This design was run with a modified .lib file in place of the original IHP SG13G2 PDK's. Gate delays, capacitances and power were changed (see the excerpt below), so these are not the results of the original IHP SG13G2. The PDK's .lef, .gds and wire RC files are unchanged.

File: src/rtl/alu_pipe_if.sv
// Operand/result handshake bundle for alu_pipe; master = operand source and result sink, slave = ALU.
// The Overflow signal exists only when ALU_OVF_EN is defined.
interface alu_pipe_if #(
  parameter int WIDTH = 8
);
  logic             in_valid;
  logic             in_ready;
  logic [WIDTH-1:0] A;
  logic [WIDTH-1:0] B;
  logic [3:0]       ALU_Sel;
  logic             out_valid;
  logic             out_ready;
  logic [WIDTH-1:0] ALU_Out;
  logic             CarryOut;
  logic             Zero;
  logic             DivByZero;
`ifdef ALU_OVF_EN
  logic             Overflow;

  modport master (
    output in_valid, A, B, ALU_Sel, out_ready,
    input  in_ready, out_valid, ALU_Out, CarryOut, Zero, DivByZero, Overflow
  );
  modport slave (
    input  in_valid, A, B, ALU_Sel, out_ready,
    output in_ready, out_valid, ALU_Out, CarryOut, Zero, DivByZero, Overflow
  );
`else
  modport master (
    output in_valid, A, B, ALU_Sel, out_ready,
    input  in_ready, out_valid, ALU_Out, CarryOut, Zero, DivByZero
  );
  modport slave (
    input  in_valid, A, B, ALU_Sel, out_ready,
    output in_ready, out_valid, ALU_Out, CarryOut, Zero, DivByZero
  );
`endif
endinterface

File: src/rtl/alu_pipe.sv
// Handshaked ALU: single-cycle ops load the result register directly, DIV runs a
// WIDTH-step restoring divider. Define ALU_OVF_EN to add the signed Overflow flag.
module alu_pipe #(
  parameter int WIDTH = 8
) (
  input logic       clock,
  input logic       reset,
  alu_pipe_if.slave bus
);
  localparam int CW = (WIDTH > 2) ? $clog2(WIDTH) : 1;
  localparam logic [CW-1:0] LAST_IT = CW'(WIDTH - 1);
  localparam logic [0:0] ST_IDLE = 1'b0;
  localparam logic [0:0] ST_DIV  = 1'b1;
  localparam logic [3:0] OP_ADD = 4'b0000, OP_SUB = 4'b0001, OP_MUL = 4'b0010, OP_DIV = 4'b0011;
  localparam logic [3:0] OP_SHL = 4'b0100, OP_SHR = 4'b0101, OP_ROL = 4'b0110, OP_ROR = 4'b0111;
  localparam logic [3:0] OP_AND = 4'b1000, OP_OR = 4'b1001, OP_XOR = 4'b1010, OP_NOR = 4'b1011;
  localparam logic [3:0] OP_NAND = 4'b1100, OP_XNOR = 4'b1101, OP_GT = 4'b1110, OP_EQ = 4'b1111;

  logic [0:0]         state_q, state_d;
  logic [CW-1:0]      cnt_q, cnt_d;
  logic [2*WIDTH-1:0] acc_q, acc_d;
  logic [WIDTH-1:0]   dvs_q, dvs_d;
  logic               out_valid_q, out_valid_d;
  logic [WIDTH-1:0]   alu_out_q, alu_out_d;
  logic               carry_q, carry_d;
  logic               zero_q, zero_d;
  logic               dbz_q, dbz_d;

  logic [WIDTH:0]     sum_s, dif_s, rem_sh_s, trial_s;
  logic [2*WIDTH-1:0] prod_s, acc_step_s;
  logic [WIDTH-1:0]   op_out_s, rem_new_s;
  logic               op_carry_s, qbit_s, in_ready_s, accept_s;

  assign sum_s      = {1'b0, bus.A} + {1'b0, bus.B};
  assign dif_s      = {1'b0, bus.A} - {1'b0, bus.B};
  assign prod_s     = {{WIDTH{1'b0}}, bus.A} * {{WIDTH{1'b0}}, bus.B};
  assign in_ready_s = !reset && (state_q == ST_IDLE) && (!out_valid_q || bus.out_ready);
  assign accept_s   = bus.in_valid && in_ready_s;

  always_comb begin
    op_out_s   = '0;
    op_carry_s = 1'b0;
    case (bus.ALU_Sel)
      OP_ADD:  begin op_out_s = sum_s[WIDTH-1:0]; op_carry_s = sum_s[WIDTH]; end
      OP_SUB:  begin op_out_s = dif_s[WIDTH-1:0]; op_carry_s = dif_s[WIDTH]; end
      OP_MUL:  begin op_out_s = prod_s[WIDTH-1:0]; op_carry_s = |prod_s[2*WIDTH-1:WIDTH]; end
      OP_DIV:  begin op_out_s = '1; op_carry_s = 1'b1; end
      OP_SHL:  begin op_out_s = {bus.A[WIDTH-2:0], 1'b0}; op_carry_s = bus.A[WIDTH-1]; end
      OP_SHR:  begin op_out_s = {1'b0, bus.A[WIDTH-1:1]}; op_carry_s = bus.A[0]; end
      OP_ROL:  op_out_s = {bus.A[WIDTH-2:0], bus.A[WIDTH-1]};
      OP_ROR:  op_out_s = {bus.A[0], bus.A[WIDTH-1:1]};
      OP_AND:  op_out_s = bus.A & bus.B;
      OP_OR:   op_out_s = bus.A | bus.B;
      OP_XOR:  op_out_s = bus.A ^ bus.B;
      OP_NOR:  op_out_s = ~(bus.A | bus.B);
      OP_NAND: op_out_s = ~(bus.A & bus.B);
      OP_XNOR: op_out_s = ~(bus.A ^ bus.B);
      OP_GT:   op_out_s = {{(WIDTH-1){1'b0}}, (bus.A > bus.B)};
      OP_EQ:   op_out_s = {{(WIDTH-1){1'b0}}, (bus.A == bus.B)};
      default: op_out_s = '0;
    endcase
  end

  // acc holds {remainder, dividend/quotient}; each step shifts one dividend bit into the remainder
  always_comb begin
    rem_sh_s = {acc_q[2*WIDTH-1:WIDTH], acc_q[WIDTH-1]};
    trial_s  = rem_sh_s - {1'b0, dvs_q};
    if (!trial_s[WIDTH]) begin
      rem_new_s = trial_s[WIDTH-1:0];
      qbit_s    = 1'b1;
    end else begin
      rem_new_s = rem_sh_s[WIDTH-1:0];
      qbit_s    = 1'b0;
    end
    acc_step_s = {rem_new_s, acc_q[WIDTH-2:0], qbit_s};
  end

`ifdef ALU_OVF_EN
  logic op_ovf_s, ovf_q, ovf_d;

  always_comb begin
    if (bus.ALU_Sel == OP_ADD) begin
      op_ovf_s = (bus.A[WIDTH-1] == bus.B[WIDTH-1]) && (sum_s[WIDTH-1] != bus.A[WIDTH-1]);
    end else if (bus.ALU_Sel == OP_SUB) begin
      op_ovf_s = (bus.A[WIDTH-1] != bus.B[WIDTH-1]) && (dif_s[WIDTH-1] != bus.A[WIDTH-1]);
    end else begin
      op_ovf_s = 1'b0;
    end
  end

  assign bus.Overflow = ovf_q;
`endif

  always_comb begin
    state_d   = state_q;
    cnt_d     = cnt_q;
    acc_d     = acc_q;
    dvs_d     = dvs_q;
    alu_out_d = alu_out_q;
    carry_d   = carry_q;
    zero_d    = zero_q;
    dbz_d     = dbz_q;
`ifdef ALU_OVF_EN
    ovf_d     = ovf_q;
`endif
    if (out_valid_q && bus.out_ready) begin
      out_valid_d = 1'b0;
    end else begin
      out_valid_d = out_valid_q;
    end
    case (state_q)
      ST_IDLE: begin
        if (accept_s && (bus.ALU_Sel == OP_DIV) && (bus.B != '0)) begin
          state_d = ST_DIV;
          cnt_d   = '0;
          acc_d   = {{WIDTH{1'b0}}, bus.A};
          dvs_d   = bus.B;
        end else if (accept_s) begin
          out_valid_d = 1'b1;
          alu_out_d   = op_out_s;
          carry_d     = op_carry_s;
          zero_d      = (op_out_s == '0);
          dbz_d       = (bus.ALU_Sel == OP_DIV);
`ifdef ALU_OVF_EN
          ovf_d       = op_ovf_s;
`endif
        end else begin
          state_d = ST_IDLE;
        end
      end
      ST_DIV: begin
        acc_d = acc_step_s;
        if (cnt_q == LAST_IT) begin
          state_d     = ST_IDLE;
          out_valid_d = 1'b1;
          alu_out_d   = acc_step_s[WIDTH-1:0];
          carry_d     = |acc_step_s[2*WIDTH-1:WIDTH];
          zero_d      = (acc_step_s[WIDTH-1:0] == '0);
          dbz_d       = 1'b0;
`ifdef ALU_OVF_EN
          ovf_d       = 1'b0;
`endif
        end else begin
          cnt_d = cnt_q + CW'(1'b1);
        end
      end
      default: state_d = ST_IDLE;
    endcase
  end

  always_ff @(posedge clock) begin
    if (reset) begin
      state_q     <= ST_IDLE;
      cnt_q       <= '0;
      acc_q       <= '0;
      dvs_q       <= '0;
      out_valid_q <= 1'b0;
      alu_out_q   <= '0;
      carry_q     <= 1'b0;
      zero_q      <= 1'b0;
      dbz_q       <= 1'b0;
`ifdef ALU_OVF_EN
      ovf_q       <= 1'b0;
`endif
    end else begin
      state_q     <= state_d;
      cnt_q       <= cnt_d;
      acc_q       <= acc_d;
      dvs_q       <= dvs_d;
      out_valid_q <= out_valid_d;
      alu_out_q   <= alu_out_d;
      carry_q     <= carry_d;
      zero_q      <= zero_d;
      dbz_q       <= dbz_d;
`ifdef ALU_OVF_EN
      ovf_q       <= ovf_d;
`endif
    end
  end

  assign bus.in_ready  = in_ready_s;
  assign bus.out_valid = out_valid_q;
  assign bus.ALU_Out   = alu_out_q;
  assign bus.CarryOut  = carry_q;
  assign bus.Zero      = zero_q;
  assign bus.DivByZero = dbz_q;
endmodule

File: src/flat_wrapper.sv
// flat-port wrapper written by rule: the top's interface ports become plain ports
module alu_pipe_flat 
#(
  parameter int WIDTH = 8
)
  (clock, reset, bus_in_valid, bus_A, bus_B, bus_ALU_Sel, bus_out_ready, bus_in_ready, bus_out_valid, bus_ALU_Out, bus_CarryOut, bus_Zero, bus_DivByZero);
  alu_pipe_if #(.WIDTH(WIDTH)) bus_i ();
  input logic clock;
  input logic reset;
  input wire logic [$bits(bus_i.in_valid)-1:0] bus_in_valid;
  input wire logic [$bits(bus_i.A)-1:0] bus_A;
  input wire logic [$bits(bus_i.B)-1:0] bus_B;
  input wire logic [$bits(bus_i.ALU_Sel)-1:0] bus_ALU_Sel;
  input wire logic [$bits(bus_i.out_ready)-1:0] bus_out_ready;
  output wire logic [$bits(bus_i.in_ready)-1:0] bus_in_ready;
  output wire logic [$bits(bus_i.out_valid)-1:0] bus_out_valid;
  output wire logic [$bits(bus_i.ALU_Out)-1:0] bus_ALU_Out;
  output wire logic [$bits(bus_i.CarryOut)-1:0] bus_CarryOut;
  output wire logic [$bits(bus_i.Zero)-1:0] bus_Zero;
  output wire logic [$bits(bus_i.DivByZero)-1:0] bus_DivByZero;
  assign bus_i.in_valid = bus_in_valid;
  assign bus_i.A = bus_A;
  assign bus_i.B = bus_B;
  assign bus_i.ALU_Sel = bus_ALU_Sel;
  assign bus_i.out_ready = bus_out_ready;
  assign bus_in_ready = bus_i.in_ready;
  assign bus_out_valid = bus_i.out_valid;
  assign bus_ALU_Out = bus_i.ALU_Out;
  assign bus_CarryOut = bus_i.CarryOut;
  assign bus_Zero = bus_i.Zero;
  assign bus_DivByZero = bus_i.DivByZero;
  alu_pipe #(.WIDTH(WIDTH)) u_core (.clock(clock), .reset(reset), .bus(bus_i));
endmodule
File: config.mk
export PLATFORM = ihp-sg13g2
export DESIGN_NAME = alu_pipe_flat
export DESIGN_NICKNAME = d
export VERILOG_FILES = /design/src/rtl/alu_pipe_if.sv /design/src/rtl/alu_pipe.sv /design/src/flat_wrapper.sv
export SDC_FILE = /design/constraint.sdc
export NUM_CORES = 1
export LEC_CHECK = 0
export ABC_AREA = 0
export BUFFER_PORTS_ARGS = -buffer_cell sg13g2_buf_2
export CAP_MARGIN = 15
export CELL_PAD_IN_SITES_DETAIL_PLACEMENT = 1
export CELL_PAD_IN_SITES_GLOBAL_PLACEMENT = 1
export CORE_UTILIZATION = 49
export DETAILED_ROUTE_END_ITERATION = 10
export GPL_TIMING_DRIVEN = 1
export LIB_FILES = /design/modified/sg13g2_stdcell_typ_1p20V_25C.lib
export PLACE_DENSITY = 0.93
export SLEW_MARGIN = 20
export SYNTH_ARGS = -nofsm -noshare
export SYNTH_HDL_FRONTEND = slang
export SYNTH_SLANG_ARGS = --single-unit
File: constraint.sdc
create_clock -name clock -period 1.65 [get_ports clock]
set_input_delay 0.0825 -clock clock [delete_from_list [all_inputs] [get_ports clock]]
set_output_delay 0.0825 -clock clock [all_outputs]
set_load 0.005 [all_outputs]
File: ihp-sg13g2_excerpts/config.mk
# Some lines of ihp-sg13g2/config.mk
# The design's config.mk overrides what is set with ?=.
export DONT_USE_CELLS += \
sg13g2_lgcp_1 \
sg13g2_sighold \
sg13g2_slgcp_1 \
sg13g2_dfrbp_2
export MIN_ROUTING_LAYER    ?= Metal2
export MAX_ROUTING_LAYER    ?= Metal5
File: ihp-sg13g2_excerpts/tech.lef
# Some lines of ihp-sg13g2/lef/sg13g2_tech.lef
LAYER Metal1
  TYPE ROUTING ;
  DIRECTION HORIZONTAL ;
  PITCH 0.42 ;
  WIDTH 0.16 ;
END Metal1
LAYER Metal2
  TYPE ROUTING ;
  DIRECTION VERTICAL ;
  PITCH 0.48 ;
  WIDTH 0.20 ;
END Metal2
LAYER Metal3
  TYPE ROUTING ;
  DIRECTION HORIZONTAL ;
  PITCH 0.42 ;
  WIDTH 0.20 ;
END Metal3
LAYER Metal4
  TYPE ROUTING ;
  DIRECTION VERTICAL ;
  PITCH 0.48 ;
  WIDTH 0.20 ;
END Metal4
LAYER Metal5
  TYPE ROUTING ;
  DIRECTION HORIZONTAL ;
  PITCH 0.42 ;
  WIDTH 0.20 ;
END Metal5
# Some lines of ihp-sg13g2/lef/sg13g2_stdcell.lef
SITE CoreSite
  CLASS CORE ;
  SIZE 0.48 BY 3.78 ;
END CoreSite
File: ihp-sg13g2_excerpts/setRC.tcl
# Some lines of ihp-sg13g2/setRC.tcl
# Resistance in kohm and capacitance in pF, per um of wire. Final timing uses extracted values instead.
set_layer_rc -layer Metal2 -resistance 2.53519E-03 -capacitance 1.69121E-04
set_layer_rc -layer Metal3 -resistance 1.54329E-03 -capacitance 1.82832E-04
set_layer_rc -layer Metal4 -resistance 6.31424E-04 -capacitance 1.66454E-04
set_layer_rc -layer Metal5 -resistance 6.84051E-04 -capacitance 8.57431E-05
set_wire_rc -signal -resistance 2.07259E-03 -capacitance 1.73072E-04
set_wire_rc -clock -resistance 2.48603E-03 -capacitance 1.44812E-04
File: ihp-sg13g2_excerpts/modified/cells.lib
/* modified .lib (not the original values) */
/* Excerpt of the modified library that the flow read. Cells: for some kinds of gate, the type with
   the most total area after synthesis of the first run. Some cells of the worst setup path after
   synthesis of the first run are included. Some of that path's arcs have their delay table, with
   only the index points near the path's slews and loads. Where several tables fit an arc's edges,
   the slowest sets its delay; tables that set no delay on this path are left out. The other tables
   are samples, cut to their first index points. Everything else is left out. */
/* /design/modified/sg13g2_stdcell_typ_1p20V_25C.lib (modified) */
library (sg13g2_stdcell_typ_1p20V_25C) {
  delay_model : table_lookup;
  capacitive_load_unit (1,pf);
  leakage_power_unit : "1pW";
  time_unit : "1ns";
  voltage_unit : "1V";
  nom_voltage : 1.2;
  power_lut_template (POWER_7x7ds1) {
    variable_1 : input_transition_time;
    variable_2 : total_output_net_capacitance;
  }
  lu_table_template (TIMING_DELAY_7x7ds1) {
    variable_1 : input_net_transition;
    variable_2 : total_output_net_capacitance;
  }
  power_lut_template (passive_POWER_7x1ds1) {
    variable_1 : input_transition_time;
  }
  cell (sg13g2_a21o_2) {
    area : 14.5152;
    pin (X) {
      direction : "output";
      function : "((A1*A2)+B1)";
      timing () {
        related_pin : "A2";
        timing_sense : positive_unate;
        timing_type : combinational;
        when : "!B1";
        cell_rise (TIMING_DELAY_7x7ds1) {
          index_1 ("0.174, 0.3294");
          index_2 ("0.001, 0.0468");
          values ( \
            "0.146728, 0.224482", \
            "0.184685, 0.265621" \
          );
        }
      }
    }
    pin (A1) {
      direction : "input";
      capacitance : 0.00371037;
    }
    pin (A2) {
      direction : "input";
      capacitance : 0.00370225;
    }
    pin (B1) {
      direction : "input";
      capacitance : 0.00351812;
    }
  }
  cell (sg13g2_a21oi_1) {
    area : 9.072;
    cell_leakage_power : 128.214;
    pin (Y) {
      direction : "output";
      function : "!((A1*A2)+B1)";
    }
    pin (A1) {
      direction : "input";
      capacitance : 0.00385782;
    }
    pin (A2) {
      direction : "input";
      capacitance : 0.00390335;
    }
    pin (B1) {
      direction : "input";
      capacitance : 0.00368421;
    }
  }
  cell (sg13g2_and2_1) {
    area : 9.072;
    cell_leakage_power : 105.96;
    pin (X) {
      direction : "output";
      function : "(A*B)";
      timing () {
        related_pin : "A";
        timing_sense : positive_unate;
        timing_type : combinational;
        cell_rise (TIMING_DELAY_7x7ds1) {
          index_1 ("0.0186, 0.0966");
          index_2 ("0.001, 0.0234");
          values ( \
            "0.0430934, 0.0878033", \
            "0.0640167, 0.109359" \
          );
        }
      }
    }
    pin (A) {
      direction : "input";
      capacitance : 0.00223745;
    }
    pin (B) {
      direction : "input";
      capacitance : 0.00223179;
    }
  }
  cell (sg13g2_buf_1) {
    area : 7.2576;
    cell_leakage_power : 173.198;
    pin (X) {
      direction : "output";
      function : "A";
    }
    pin (A) {
      direction : "input";
      capacitance : 0.002535;
    }
  }
  cell (sg13g2_buf_4) {
    area : 14.5152;
    pin (X) {
      direction : "output";
      function : "A";
      timing () {
        related_pin : "A";
        timing_sense : positive_unate;
        timing_type : combinational;
        cell_rise (TIMING_DELAY_7x7ds1) {
          index_1 ("0.0186, 0.0966");
          index_2 ("0.001, 0.0936");
          values ( \
            "0.0545643, 0.112783", \
            "0.0866727, 0.145803" \
          );
        }
      }
    }
    pin (A) {
      direction : "input";
      capacitance : 0.00414641;
    }
  }
  cell (sg13g2_dfrbpq_1) {
    area : 48.9888;
    cell_leakage_power : 403.308;
    pin (Q) {
      direction : "output";
      function : "IQ";
      timing () {
        related_pin : "CLK";
        timing_sense : non_unate;
        timing_type : rising_edge;
        cell_rise (TIMING_DELAY_7x7ds1) {
          index_1 ("0.0186, 0.0966");
          index_2 ("0.001, 0.0234, 0.039");
          values ( \
            "0.139118, 0.197185, 0.235736", \
            "0.172556, 0.231135, 0.269789" \
          );
        }
      }
    }
    pin (CLK) {
      direction : "input";
      capacitance : 0.00337901;
      internal_power () {
        rise_power (passive_POWER_7x1ds1) {
          index_1 ("0.0186, 0.0966");
          values ( \
            "0.00883744, 0.0085284" \
          );
        }
      }
    }
    pin (D) {
      direction : "input";
      capacitance : 0.00173194;
    }
    pin (RESET_B) {
      direction : "input";
      capacitance : 0.00620573;
    }
    ff (IQ,IQN) {
      clear : "RESET_B'";
      clocked_on : "CLK";
      next_state : "D";
    }
  }
  cell (sg13g2_inv_1) {
    area : 5.4432;
    cell_leakage_power : 77.4939;
    pin (Y) {
      direction : "output";
      function : "!(A)";
      timing () {
        related_pin : "A";
        timing_sense : negative_unate;
        timing_type : combinational;
        cell_rise (TIMING_DELAY_7x7ds1) {
          index_1 ("0.0186, 0.0966, 0.174");
          index_2 ("0.001, 0.0234, 0.039");
          values ( \
            "0.0166574, 0.0687665, 0.103791", \
            "0.0322651, 0.103177, 0.139597", \
            "0.040062, 0.130434, 0.171102" \
          );
        }
      }
    }
    pin (A) {
      direction : "input";
      capacitance : 0.00246601;
    }
  }
  cell (sg13g2_mux2_1) {
    area : 18.144;
    cell_leakage_power : 179.827;
    pin (X) {
      direction : "output";
      function : "(!S*A0)+(S*A1)";
      timing () {
        related_pin : "A0";
        timing_sense : positive_unate;
        timing_type : combinational;
        cell_rise (TIMING_DELAY_7x7ds1) {
          index_1 ("0.0186, 0.0966, 0.174");
          index_2 ("0.001, 0.0234");
          values ( \
            "0.043547, 0.0824729", \
            "0.0631221, 0.102231", \
            "0.0764428, 0.116044" \
          );
        }
      }
    }
    pin (A0) {
      direction : "input";
      capacitance : 0.00244688;
    }
    pin (A1) {
      direction : "input";
      capacitance : 0.00253846;
    }
    pin (S) {
      direction : "input";
      capacitance : 0.00444427;
    }
  }
  cell (sg13g2_nand2_1) {
    area : 7.2576;
    cell_leakage_power : 92.62;
    pin (Y) {
      direction : "output";
      function : "!(A*B)";
      timing () {
        related_pin : "A";
        timing_sense : negative_unate;
        timing_type : combinational;
        cell_fall (TIMING_DELAY_7x7ds1) {
          index_1 ("0.0186, 0.0966, 0.174");
          index_2 ("0.001, 0.0234, 0.039");
          values ( \
            "0.0171851, 0.0707609, 0.107093", \
            "0.0301708, 0.0943914, 0.131201", \
            "0.0374904, 0.114683, 0.154008" \
          );
        }
      }
      internal_power () {
        related_pin : "B";
        rise_power (POWER_7x7ds1) {
          index_1 ("0.0186, 0.0966, 0.174");
          index_2 ("0.001, 0.0234, 0.039");
          values ( \
            "0.00138107, 0.00148553, 0.00146805", \
            "0.00127306, 0.00138915, 0.00139283", \
            "0.00135543, 0.00134549, 0.00137176" \
          );
        }
      }
    }
    pin (A) {
      direction : "input";
      capacitance : 0.00369399;
    }
    pin (B) {
      direction : "input";
      capacitance : 0.00381199;
    }
  }
  cell (sg13g2_nor2_1) {
    area : 7.2576;
    cell_leakage_power : 122.727;
    pin (Y) {
      direction : "output";
      function : "!(A+B)";
      timing () {
        related_pin : "B";
        timing_sense : negative_unate;
        timing_type : combinational;
        cell_fall (TIMING_DELAY_7x7ds1) {
          index_1 ("0.0186, 0.0966, 0.174");
          index_2 ("0.001, 0.0234, 0.039");
          values ( \
            "0.0127244, 0.0427695, 0.0627624", \
            "0.025054, 0.069473, 0.0911708", \
            "0.0316353, 0.0894111, 0.114949" \
          );
        }
      }
    }
    pin (A) {
      direction : "input";
      capacitance : 0.00331434;
    }
    pin (B) {
      direction : "input";
      capacitance : 0.00318178;
    }
  }
  cell (sg13g2_o21ai_1) {
    area : 9.072;
    cell_leakage_power : 125.374;
    pin (Y) {
      direction : "output";
      function : "!((A1+A2)*B1)";
      timing () {
        related_pin : "A1";
        timing_sense : negative_unate;
        timing_type : combinational;
        cell_fall (TIMING_DELAY_7x7ds1) {
          index_1 ("0.0966, 0.174");
          index_2 ("0.001, 0.0234");
          values ( \
            "0.0556413, 0.134182", \
            "0.0683134, 0.156786" \
          );
        }
      }
    }
    pin (A1) {
      direction : "input";
      capacitance : 0.00293325;
    }
    pin (A2) {
      direction : "input";
      capacitance : 0.00290632;
    }
    pin (B1) {
      direction : "input";
      capacitance : 0.00279238;
    }
  }
  cell (sg13g2_or2_1) {
    area : 9.072;
    cell_leakage_power : 106.852;
    pin (X) {
      direction : "output";
      function : "(A+B)";
      timing () {
        related_pin : "A";
        timing_sense : positive_unate;
        timing_type : combinational;
        cell_rise (TIMING_DELAY_7x7ds1) {
          index_1 ("0.0186, 0.0966");
          index_2 ("0.001, 0.0234");
          values ( \
            "0.0326927, 0.0709578", \
            "0.0542476, 0.0928162" \
          );
        }
      }
    }
    pin (A) {
      direction : "input";
      capacitance : 0.00286375;
    }
    pin (B) {
      direction : "input";
      capacitance : 0.00266466;
    }
  }
  cell (sg13g2_tiehi) {
    area : 7.2576;
    cell_leakage_power : 63.8727;
    pin (L_HI) {
      direction : "output";
      function : "1";
    }
  }
  cell (sg13g2_xnor2_1) {
    area : 14.5152;
    cell_leakage_power : 301.889;
    pin (Y) {
      direction : "output";
      function : "!(A^B)";
      internal_power () {
        related_pin : "B";
        rise_power (POWER_7x7ds1) {
          index_1 ("0.0186, 0.0966");
          index_2 ("0.001, 0.0234, 0.039");
          values ( \
            "0.00501144, 0.00499061, 0.00487691", \
            "0.00479901, 0.00489833, 0.00487419" \
          );
        }
      }
    }
    pin (A) {
      direction : "input";
      capacitance : 0.00545314;
    }
    pin (B) {
      direction : "input";
      capacitance : 0.00493566;
    }
  }
  cell (sg13g2_xor2_1) {
    area : 14.5152;
    pin (X) {
      direction : "output";
      function : "(A^B)";
      timing () {
        related_pin : "B";
        timing_sense : positive_unate;
        timing_type : combinational;
        when : "!A";
        cell_rise (TIMING_DELAY_7x7ds1) {
          index_1 ("0.0186, 0.0966, 0.174");
          index_2 ("0.001, 0.0234");
          values ( \
            "0.0419209, 0.113874", \
            "0.0594586, 0.132628", \
            "0.0713821, 0.144594" \
          );
        }
      }
      timing () {
        related_pin : "B";
        timing_sense : non_unate;
        timing_type : combinational;
        cell_rise (TIMING_DELAY_7x7ds1) {
          index_1 ("0.0186, 0.0966");
          index_2 ("0.001, 0.0234, 0.039");
          values ( \
            "0.0282152, 0.102546, 0.153047", \
            "0.0429566, 0.120567, 0.171318" \
          );
        }
      }
    }
    pin (A) {
      direction : "input";
      capacitance : 0.00557291;
    }
    pin (B) {
      direction : "input";
      capacitance : 0.00498154;
    }
  }
}
The following results are with the modified .lib, not the original.
Cells and area after synthesis of the first run, for the excerpt's cell types:

Instances and area
* dfrbpq_1: number 40, area of all instances 1959.6 µm²
* xnor2_1: number 82, area of all instances 1190.2 µm²
* nand2_1: number 138, area of all instances 1001.5 µm²
* nor2_1: number 133, area of all instances 965.3 µm²
* o21ai_1: number 103, area of all instances 934.4 µm²
* a21oi_1: number 95, area of all instances 861.8 µm²
* buf_1: number 68, area of all instances 493.5 µm²
* xor2_1: number 27, area of all instances 391.9 µm²
* mux2_1: number 11, area of all instances 199.6 µm²
* and2_1: number 19, area of all instances 172.4 µm²
* or2_1: number 19, area of all instances 172.4 µm²
* inv_1: number 31, area of all instances 168.7 µm²
* buf_4: number 8, area of all instances 116.1 µm²
* a21o_2: number 3, area of all instances 43.5 µm²
* tiehi: number 1, area of all instances 7.3 µm²
* types not in the excerpt (23): number 298, area of all instances 3364.2 µm²
* total: number 1076, area of all instances 12042.5 µm²

Slew, load and delay along the worst setup path after synthesis of the first run:

No wires, ideal clock.

* kind: input to register
* input arrival: 0.0825 ns

Arc by arc
* buf_4: arc A -> X, edge in and out rise -> rise, input transition 0.0000 ns, fanout 6, output load 0.0211 pF, cell delay 0.0595 ns, arrival at the output 0.1420 ns
* nand2_1: arc A -> Y, edge in and out rise -> fall, input transition 0.0289 ns, fanout 2, output load 0.0076 pF, cell delay 0.0352 ns, arrival at the output 0.1772 ns
* xor2_1: arc B -> X, edge in and out fall -> rise, input transition 0.0322 ns, fanout 3, output load 0.0120 pF, cell delay 0.0674 ns, arrival at the output 0.2446 ns
* xor2_1: arc B -> X, edge in and out rise -> rise, input transition 0.0706 ns, fanout 1, output load 0.0043 pF, cell delay 0.0644 ns, arrival at the output 0.3091 ns
* buf_4: arc A -> X, edge in and out rise -> rise, input transition 0.0362 ns, fanout 9, output load 0.0315 pF, cell delay 0.0810 ns, arrival at the output 0.3901 ns
* a21o_1: arc A1 -> X, edge in and out rise -> rise, input transition 0.0374 ns, fanout 1, output load 0.0040 pF, cell delay 0.0970 ns, arrival at the output 0.4871 ns
* a22oi_1: arc A2 -> Y, edge in and out rise -> fall, input transition 0.0321 ns, fanout 1, output load 0.0038 pF, cell delay 0.0644 ns, arrival at the output 0.5515 ns
* a221oi_1: arc A1 -> Y, edge in and out fall -> rise, input transition 0.0493 ns, fanout 3, output load 0.0117 pF, cell delay 0.2096 ns, arrival at the output 0.7611 ns
* a21o_2: arc A2 -> X, edge in and out rise -> rise, input transition 0.2101 ns, fanout 3, output load 0.0105 pF, cell delay 0.1718 ns, arrival at the output 0.9330 ns
* nor2_1: arc B -> Y, edge in and out rise -> fall, input transition 0.0424 ns, fanout 1, output load 0.0028 pF, cell delay 0.0193 ns, arrival at the output 0.9523 ns
* o21ai_1: arc A1 -> Y, edge in and out fall -> rise, input transition 0.0138 ns, fanout 1, output load 0.0038 pF, cell delay 0.0642 ns, arrival at the output 1.0165 ns
* a21oi_1: arc B1 -> Y, edge in and out rise -> fall, input transition 0.0572 ns, fanout 1, output load 0.0038 pF, cell delay 0.0402 ns, arrival at the output 1.0567 ns
* a221oi_1: arc B2 -> Y, edge in and out fall -> rise, input transition 0.0484 ns, fanout 1, output load 0.0030 pF, cell delay 0.1336 ns, arrival at the output 1.1903 ns
* o21ai_1: arc A1 -> Y, edge in and out rise -> fall, input transition 0.1065 ns, fanout 1, output load 0.0027 pF, cell delay 0.0635 ns, arrival at the output 1.2538 ns
* o21ai_1: arc A2 -> Y, edge in and out fall -> rise, input transition 0.0347 ns, fanout 1, output load 0.0017 pF, cell delay 0.0530 ns, arrival at the output 1.3068 ns

* arrival: 1.3068 ns
* required time: 1.5404 ns
* setup slack: 0.2336 ns

The following results are with the modified .lib, not the original.
==> results of run 1 <==
## through the flow
step	setup TNS (ps)	util	hold WS, ps	cell area, sq um	cells
after detailed placement	-375	0.534	197	13000	1219
after global routing	-78.9	0.551	48.3	13400	1242
after floorplan	0	-	196	12300	1115
after CTS	0	0.543	49.6	13200	1228
final	0	0.551	55.3	13400	1242
after global placement	0	0.534	196	13000	1219
## timing repair
item	in CTS	in global routing
setup buffers	0	14
endpoints found under the setup margin	1	4
pin swaps	0	21
resized for setup	1	19
## cell families after synthesis
kind of cell,count (synthesis)
buffers and inverters,133
other,1
flip-flops,40
AND/OR/NAND/NOR,489
multiplexers,11
AO/OA/AOI/OAI,293
XOR/XNOR,109
## cells in the mapped netlist (11+ instances only)
| cell type | n | area (sq um) |
|---|---|---|
| a21o_1 | 19 | 241 |
| a21oi_1 | 95 | 862 |
| a221oi_1 | 33 | 479 |
| a22oi_1 | 39 | 423 |
| and2_1 | 19 | 172 |
| buf_1 | 68 | 494 |
| buf_2 | 15 | 136 |
| dfrbpq_1 | 40 | 1960 |
| inv_1 | 31 | 169 |
| mux2_1 | 11 | 200 |
| nand2_1 | 138 | 1000 |
| nand2b_1 | 31 | 281 |
| nand3_1 | 24 | 218 |
| nand4_1 | 17 | 185 |
| nor2_1 | 133 | 965 |
| nor2b_1 | 31 | 281 |
| nor3_1 | 33 | 299 |
| nor4_1 | 15 | 163 |
| o21ai_1 | 103 | 934 |
| or2_1 | 19 | 172 |
| xnor2_1 | 82 | 1190 |
| xor2_1 | 27 | 392 |
## state kept, by name, indices dropped and copies added, names as in the netlist
name                  flops
u_core.bus.Zero           1
u_core.bus.out_valid      1
u_core.bus.ALU_Out        8
u_core.acc_q             16
u_core.state_q            1
u_core.bus.DivByZero      1
u_core.cnt_q              3
u_core.dvs_q              8
u_core.bus.CarryOut       1
## path summary, 6_finish.rpt
kind / from / to / slack (ps) / depth (start not counted)
max: bus_B[1] / u_core.bus.CarryOut / 50 / 15
min: reset / u_core.bus.ALU_Out[5] / 60 / 2
max reg2reg: u_core.dvs_q[1] / u_core.bus.CarryOut / 60 / 15
min reg2reg: u_core.cnt_q[2] / u_core.cnt_q[2] / 270 / 2
## critical path, stage by stage
cell and delay [ps]:
buf_2 80, buf_1 140, nand2_1 70, xnor2_1 70
xnor2_1 100, a21o_2 180, a221oi_1 180, nor3_1 60
nor4_2 130, nand2_1 70, o21ai_1 80, a21oi_1 80
a221oi_1 180, o21ai_1 80, o21ai_1 60
## area by class of cell
class                      count  share of cell area
clock buffer                   9              0.0159
inverter                      33              0.0137
multi-input combinational    902               0.671
sequential                    40               0.147
tie                           40              0.0217
timing repair buffer         218               0.130
## where the power goes
group | internal (mW) | switching [mW]
Clock | 0.277 | 0.306
Combinational | 0.451 | 1.04
Sequential | 1.07 | 0.0107
## per-layer routing
metal | share of wire | vias to the layer above | wire length [um]
Metal1 | - | 4021 | -
Metal3 | 0.37 | 523 | 13600
Metal4 | 0.10 | 9 | 3790
Metal5 | 0.0014 | - | 50
Metal2 | 0.52 | 4005 | 18800
==> impl_metrics.toml, run 1 <==
[grt]
grt_pass1_wl_mm = 54.5
top_usage_layer = "Metal2"
grt_pass1_vias = 8122
grt_use_metal3 = 0.170
antenna_found_initial = 0
use_metal4 = 0.0206
overflow = 0
use_metal2 = 0.332
grt_use_total = 0.126
grt_max_degree = 9

[timing]
max_slew_margin = 0.899
drv_fanout = 0
worst_slew_pin_slew_ps = 253
fmax_ghz = 0.627
hold_violations = 0
rsz0062_at_grt = "yes"
setup_ws_ps = 54.4
finalSetupViolCount = 0
drv_slew = 0
fin_crit_sh = 0.967
fin_crit_ps = 1600
fin_worst_skew_ps = 2.58

[setup_path]
worst_setup_path_start_kind = "primary input"
crit_required_ps = 1680
endpoint_kind = "flip-flop"
worstPathMaxFanout = 6
cp.arrival_ps = 1620
critPathKind = "in2reg"

[finish]
drive_above_1_share = 0.0781
final_cell_mix = "buf_1 (157), nand2_1 (138), nor2_1 (133)"
layout_commonest_cell = "buf_1"
area_growth_pct = 10.9
finalNetCount = 1268
diodes = 0
seqCellArea_sq_um = 1960
final.fill_count = 1974
multi_input_area_sq_um = 8960

[yosys]
post_synth.cell_area_avg_sq_um = 11.2
synth_seq_area_share = 0.163
netlist_area_sq_um = 12000
synthCells = 1076
synth-seq-cells = 40
synth-compound-area-share = 0.249
yosysWarnings = 1
yosys_most_used_dff = "dfrbpq_1"
synthMuxAreaShare = 0.0166
synth_cell_types = 38
synth-simple-area-share = 0.343
synth_xor_area_frac = 0.131
synth_comb_area_leader = "simple AND/OR/NAND/NOR gates"

[drt]
dr.pass1.iters = 5
drc = 0
initialDrtViolationCount = 715
via_count = 8558
wl_mm = 36.3
wl_per_cell_um = 29.2
ant_nets = 0
viasPerCell = 6.89

[placement]
io_buffers = 36
post-place-ws_ps = -112
hpwlAfterDp_mm = 28.3
place.gp.congestion = 0.506

[status]
status = "completed"

[clock_tree]
cts_tree = "built"
insertion_delay_ps = 140
root_buffer = "buf_8"
htree_num_levels = 3
cts.path.max_buffers = 2
ctsHoldBuffers = 0
clk_pin_slew_worst_paths_ps = 30
cts_buffers = 9
clock_sinks = 40

[floorplanning]
ios = 37
die_w_um = 192
placementRows = 41
dieArea_sq_um = 36800
start_util = 0.497
die_h_um = 192
tapCellCount = 0
core_sq_um = 24300

[hold_path]
hold_class = "in2reg"

[power]
peakVddDrop_uv = 6890
leakagePower_nw = 658
power_mw = 3.16
powerDensity_nw_per_um2 = 236

[flow_run]
maxCapViolations = 0
Note: power is estimated with default switching activity, not from simulation.
==> inputs of run 2 (changes only) <==
--- a/config.mk
+++ b/config.mk
@@ -15,6 +15,7 @@
 export GPL_TIMING_DRIVEN = 1
 export LIB_FILES = /design/modified/sg13g2_stdcell_typ_1p20V_25C.lib
 export PLACE_DENSITY = 0.93
+export RECOVER_POWER = 100
 export SLEW_MARGIN = 20
 export SYNTH_ARGS = -nofsm -noshare
 export SYNTH_HDL_FRONTEND = slang
The following results are with the modified .lib, not the original.
==> run 2 against run 1 <==
- core utilization decreased by 0.12 points
- cell area decreased by 0.22%
- critical endpoint unchanged
- sequential cell count unchanged
- highest routed layer unchanged
==> impl_metrics.toml, run 2 (same netlist as run 1, synthesis figures left out) <==
[floorplanning]
ios = 37
dieArea_sq_um = 36800
die_h_um = 192
die_w_um = 192
core_sq_um = 24300
placementRows = 41
start_util = 0.497
tapCellCount = 0

[power]
power_mw = 3.15
leakagePower_nw = 657
powerDensity_nw_per_um2 = 236
peakVddDrop_uv = 6930

[grt]
grt_pass1_vias = 8122
grt_use_total = 0.126
overflow = 0
antenna_found_initial = 0
grt_pass1_wl_mm = 54.5
grt_max_degree = 9

[timing]
rsz0062_at_grt = "yes"
finalSetupViolCount = 0
max_slew_margin = 0.903
hold_violations = 0
drv_fanout = 0
fmax_ghz = 0.621
fin_worst_skew_ps = 2.57
setup_ws_ps = 40.8
fin_crit_ps = 1610
drv_slew = 0
fin_crit_sh = 0.975
worst_slew_pin_slew_ps = 243

[hold_path]
hold_depth = 2
min-delay-start = "reset"
hold_class = "in2reg"
worstHoldEndpoint = "u_core.bus.ALU_Out[5]"

[drt]
wl_metal4_mm = 3.98
ant_nets = 0
initialDrtViolationCount = 789
viasPerCell = 6.90
route.metal3.wl_mm = 13.6
drc = 0
via_count = 8568
metal2_length_mm = 18.6
dr.pass1.iters = 5
wl_mm = 36.2
wl_per_cell_um = 29.1

[setup_path]
crit_chain = "buf_2 > buf_1 > nand2_1 > xnor2_1 > xnor2_1 > a21o_2 > a221oi_1 > nor3_1 > nor4_2 > nand2_1 > o21ai_1 > a21oi_1 > a221oi_1 > o21ai_1 > o21ai_1"
worst_setup_path_start_kind = "primary input"
cp_slowest_cell = "a21o_2"
worstPathMaxFanout = 6
cp_top_family = "compound AO/OA/AOI/OAI gates"
regToRegEndpoint = "u_core.bus.CarryOut"
cp_num_cells = 15
crit_required_ps = 1680
crit_top_cell = "o21ai_1"
cp.arrival_ps = 1640
max_stage_delay_ps = 180
critPathKind = "in2reg"
endpoint_kind = "flip-flop"
crit_buf_inv = 2
r2r_slack_ps = 60
r2r_cells = 15
rr_startpoint = "u_core.dvs_q[1]"

[placement]
dp.cells = 1219
place.gp.congestion = 0.506
io_buffers = 36
hpwlAfterDp_mm = 28.3
dpl_cell_area_sq_um = 13000
post-place-ws_ps = -112

[clock_tree]
clock_sinks = 40
insertion_delay_ps = 140
cts.path.max_buffers = 2
clk_pin_slew_worst_paths_ps = 30
ctsHoldBuffers = 0
root_buffer = "buf_8"
cts_tree = "built"
cts_buffers = 9
htree_num_levels = 3

[finish]
diodes = 0
regMostFlops = "u_core.acc_q"
final_area_sq_um = 13300
layout_commonest_cell = "buf_1"
drive_above_1_share = 0.0652
largest_reg_flops = 16
final_cell_mix = "buf_1 (173), nand2_1 (138), nor2_1 (133)"
area_growth_pct = 10.7
finalNetCount = 1268
final_cell_count_no_fill = 1242

[status]
status = "completed"

[flow_run]
maxCapViolations = 0
run 2: cell types whose count changed in the layout (fill, tap and decap cells not counted):
cell / previous run / this run
buf_2: 57 / 41
buf_1: 157 / 173
run 2: area by class of cell:
class	instances	area, sq um
Fill cell	1982	10900
Clock buffer	9	212
Sequential cell	40	1960
Timing Repair Buffer	218	1710
Multi-Input combinational cell	902	8960
Tie cell	40	290
Inverter	33	183
run 2: how the worst max path moves through the flow:
stage	to	slack, ps	start
after floorplan	u_core.bus.CarryOut	230	bus_B[5]
after global placement	u_core.bus.CarryOut	20	bus_A[3]
after detailed placement	u_core.bus.CarryOut	-110	bus_A[3]
after CTS	u_core.bus.CarryOut	0.8	u_core.dvs_q[1]
after global routing	u_core.bus.CarryOut	-70	u_core.dvs_q[1]
final	u_core.bus.CarryOut	40	bus_B[1]
run 2: power by group:
part,switching [mW],internal (mW)
registers,0.0102,1.07
logic,1.03,0.448
clock network,0.304,0.278
run 2: repair_timing:
item,in CTS,in global routing
setup buffers,0,14
resized for setup,1,19
pin swaps,0,21
setup endpoints to repair,1,4
run 2: per-stage QoR:
step                TNS, ps  hold WS, ps   util
floorplan                 0          196      -
global placement          0          196  0.534
detailed placement     -375          197  0.534
CTS                       0         49.6  0.543
global route          -87.6         48.3  0.550
finish                    0         57.2  0.550
run 2: layer usage:
metal,vias to the layer above,share of wire,global-route usage
Metal1,4021,-,-
Metal2,3983,0.51,0.332
Metal3,558,0.38,0.170
Metal4,6,0.11,0.0206
Metal5,-,0.00094,0
==> inputs of run 3 (changes only) <==
==> constraint.sdc (replaced) <==
create_clock -name clock -period 1.65 [get_ports clock]
set_input_delay 0.165 -clock clock [delete_from_list [all_inputs] [get_ports clock]]
set_output_delay 0.165 -clock clock [all_outputs]
set_load 0.005 [all_outputs]
The following results are with the modified .lib, not the original.
==> run 3 against run 2 <==
- clock skew is 13 ps higher
- combinational power rose by 26%
- largest power group unchanged
- first-iteration DRC count increased by 94%
- cell area is 8.2% higher
- setup slack worse by 370 ps
- count of clock-buffer cells in the layout unchanged
- worst hold slack better by 160 ps
- register-to-register slack worse by 210 ps
- global-route usage grew 3.3 points
- die area unchanged
- critical endpoint is now u_core.bus.Zero
- sequential power about the same
- the run now ends with negative setup slack unresolved
==> impl_metrics.toml, run 3 (same netlist as run 1, synthesis figures left out) <==
[setup_path]
cp_slowest_cell = "a221oi_1"
worstPathMaxFanout = 6
worst_setup_path_start_kind = "primary input"
regToRegEndpoint = "u_core.bus.CarryOut"
crit_buf_inv = 5
crit_chain = "buf_16 > nand2b_2 > a221oi_1 > buf_2 > nor3_1 > o21ai_1 > buf_2 > buf_8 > a221oi_1 > nor3_2 > buf_1 > xnor2_1 > o21ai_1 > a21oi_2 > o21ai_1 > or3_1 > a221oi_1"
endpoint_kind = "flip-flop"
max_stage_delay_ps = 290
crit_required_ps = 1610
r2r_cells = 15
cp_top_family = "compound AO/OA/AOI/OAI gates"
rr_startpoint = "u_core.dvs_q[1]"
critPathKind = "in2reg"
cp.arrival_ps = 1940
r2r_slack_ps = -150

[drt]
route.metal3.wl_mm = 17.1
ant_nets = 0
dr.pass1.iters = 5
initialDrtViolationCount = 1534
wl_metal4_mm = 11.8
via_count = 10300
wl_per_cell_um = 38.2
metal2_length_mm = 21.5
wl_mm = 50.8
drc = 0
viasPerCell = 7.79

[power]
combPwrFrac = 0.523
netSwitchingFraction = 0.471
leakagePower_nw = 596
clkPwrFrac = 0.173
intPower_mw = 1.89
power.switching_mw = 1.68
peakVddDrop_uv = 9730
p_seq_frac = 0.304
powerDensity_nw_per_um2 = 248

[timing]
drv_fanout = 0
fmax_ghz = 0.505
drv_slew = 0
fin_crit_ps = 1980
fin_worst_skew_ps = 15.5
worst_slew_pin_slew_ps = 339
fin_crit_sh = 1.20
hold_violations = 0
rsz0062_at_grt = "yes"
max_slew_margin = 0.865
finalSetupViolCount = 7
fin_setup_tns_ps = -1080
setup_ws_ps = -331

[clock_tree]
ctsHoldBuffers = 0
insertion_delay_ps = 150
cts_buffers = 9
htree_num_levels = 3
cts.path.max_buffers = 2
cts_tree = "built"
root_buffer = "buf_8"
clock_sinks = 40
clk_pin_slew_worst_paths_ps = 30

[floorplanning]
dieArea_sq_um = 36800
start_util = 0.497
ios = 37
tapCellCount = 0
core_sq_um = 24300
die_h_um = 192
die_w_um = 192
placementRows = 41

[finish]
drive_above_1_share = 0.0926
multi_input_area_sq_um = 9060
largest_reg_flops = 16
regMostFlops = "u_core.acc_q"
layout_commonest_cell = "buf_1"
diodes = 0
finalNetCount = 1354
final_cell_mix = "buf_1 (237), nand2_1 (136), nor2_1 (128)"
area_growth_pct = 19.7
seqCellArea_sq_um = 1970
final.fill_count = 1912

[hold_path]
hold_depth = 3
hold_class = "in2reg"
min-delay-start = "bus_out_ready"
worstHoldEndpoint = "u_core.bus.out_valid"

[placement]
io_buffers = 36
place.gp.congestion = 0.527
hpwlAfterDp_mm = 28.6
post-place-ws_ps = -95.8

[grt]
grt_max_degree = 9
overflow = 0
antenna_found_initial = 0
grt_pass1_vias = 9129
grt_use_total = 0.159
grt_pass1_wl_mm = 66.5

[status]
violations = "negative setup slack"
status = "complete, but fails checks"

[flow_run]
maxCapViolations = 0
## run 3: worst register-to-register path, stage by stage, from the launching register on
cell	delay, ps
dfrbpq_2	180
nor2b_1	100
a21oi_2	40
a221oi_1	120
buf_1	110
or4_1	90
nand3_1	70
buf_1	70
a21oi_1	150
a21oi_1	110
xnor2_1	80
nand2b_1	50
nand4_1	80
or4_1	160
a22oi_1	170
o21ai_1	110
## run 3: through the flow
| stage | instances | area, sq um | hold WS, ps | util | total power [mW] |
|---|---|---|---|---|---|
| 2_1_floorplan | 1115 | 12300 | 238 | - | 2.12 |
| 3_3_place_gp | 1248 | 13200 | 249 | 0.545 | 2.43 |
| 3_5_place_dp | 1248 | 13200 | 257 | 0.545 | 2.52 |
| 4_1_cts | 1287 | 14000 | 187 | 0.577 | 3.20 |
| 5_1_grt | 1328 | 14400 | 186 | 0.595 | 3.70 |
| 6_report | 1328 | 14400 | 213 | 0.595 | 3.57 |
## run 3: final cells by class
class	instances	area share
tie	40	0.0201
sequential	40	0.136
timing repair buffer	304	0.188
multi-input combinational	902	0.628
clock buffer	9	0.0147
inverter	33	0.0127
## run 3: how the worst max path moves through the flow
stage,startpoint,to,slack [ps],cells after the start
after floorplan,bus_B[5],u_core.bus.CarryOut,150,15
after global placement,bus_B[1],u_core.bus.CarryOut,30,16
after detailed placement,bus_B[2],u_core.bus.Zero,-100,15
after CTS,bus_B[1],u_core.bus.Zero,-40,15
after global routing,bus_B[1],u_core.bus.Zero,-340,17
final,bus_B[1],u_core.bus.Zero,-330,17
## run 3: repair_timing
| action | 4_1_cts | 5_1_grt |
|---|---|---|
| endpoints found under the setup margin | 2 | 8 |
| gates resized for setup | 50 | 37 |
| setup buffers | 30 | 49 |
| pin swaps | 28 | 44 |
## run 3: power groups by stage
stage	logic, mW	clock network (mW)	registers [mW]
6_report	1.87	0.617	1.09
5_1_grt	1.96	0.653	1.09
3_5_place_dp	1.43	0	1.09
2_1_floorplan	1.04	0	1.09
4_1_cts	1.51	0.608	1.08
3_3_place_gp	1.34	0	1.09
## run 3: per-layer routing
metal / global-route usage / up-vias / share of wire
Metal5: 0.000385 / - / 0.0081
Metal4: 0.0583 / 86 / 0.23
Metal3: 0.196 / 1328 / 0.34
Metal2: 0.412 / 4745 / 0.42
Metal1: - / 4188 / -
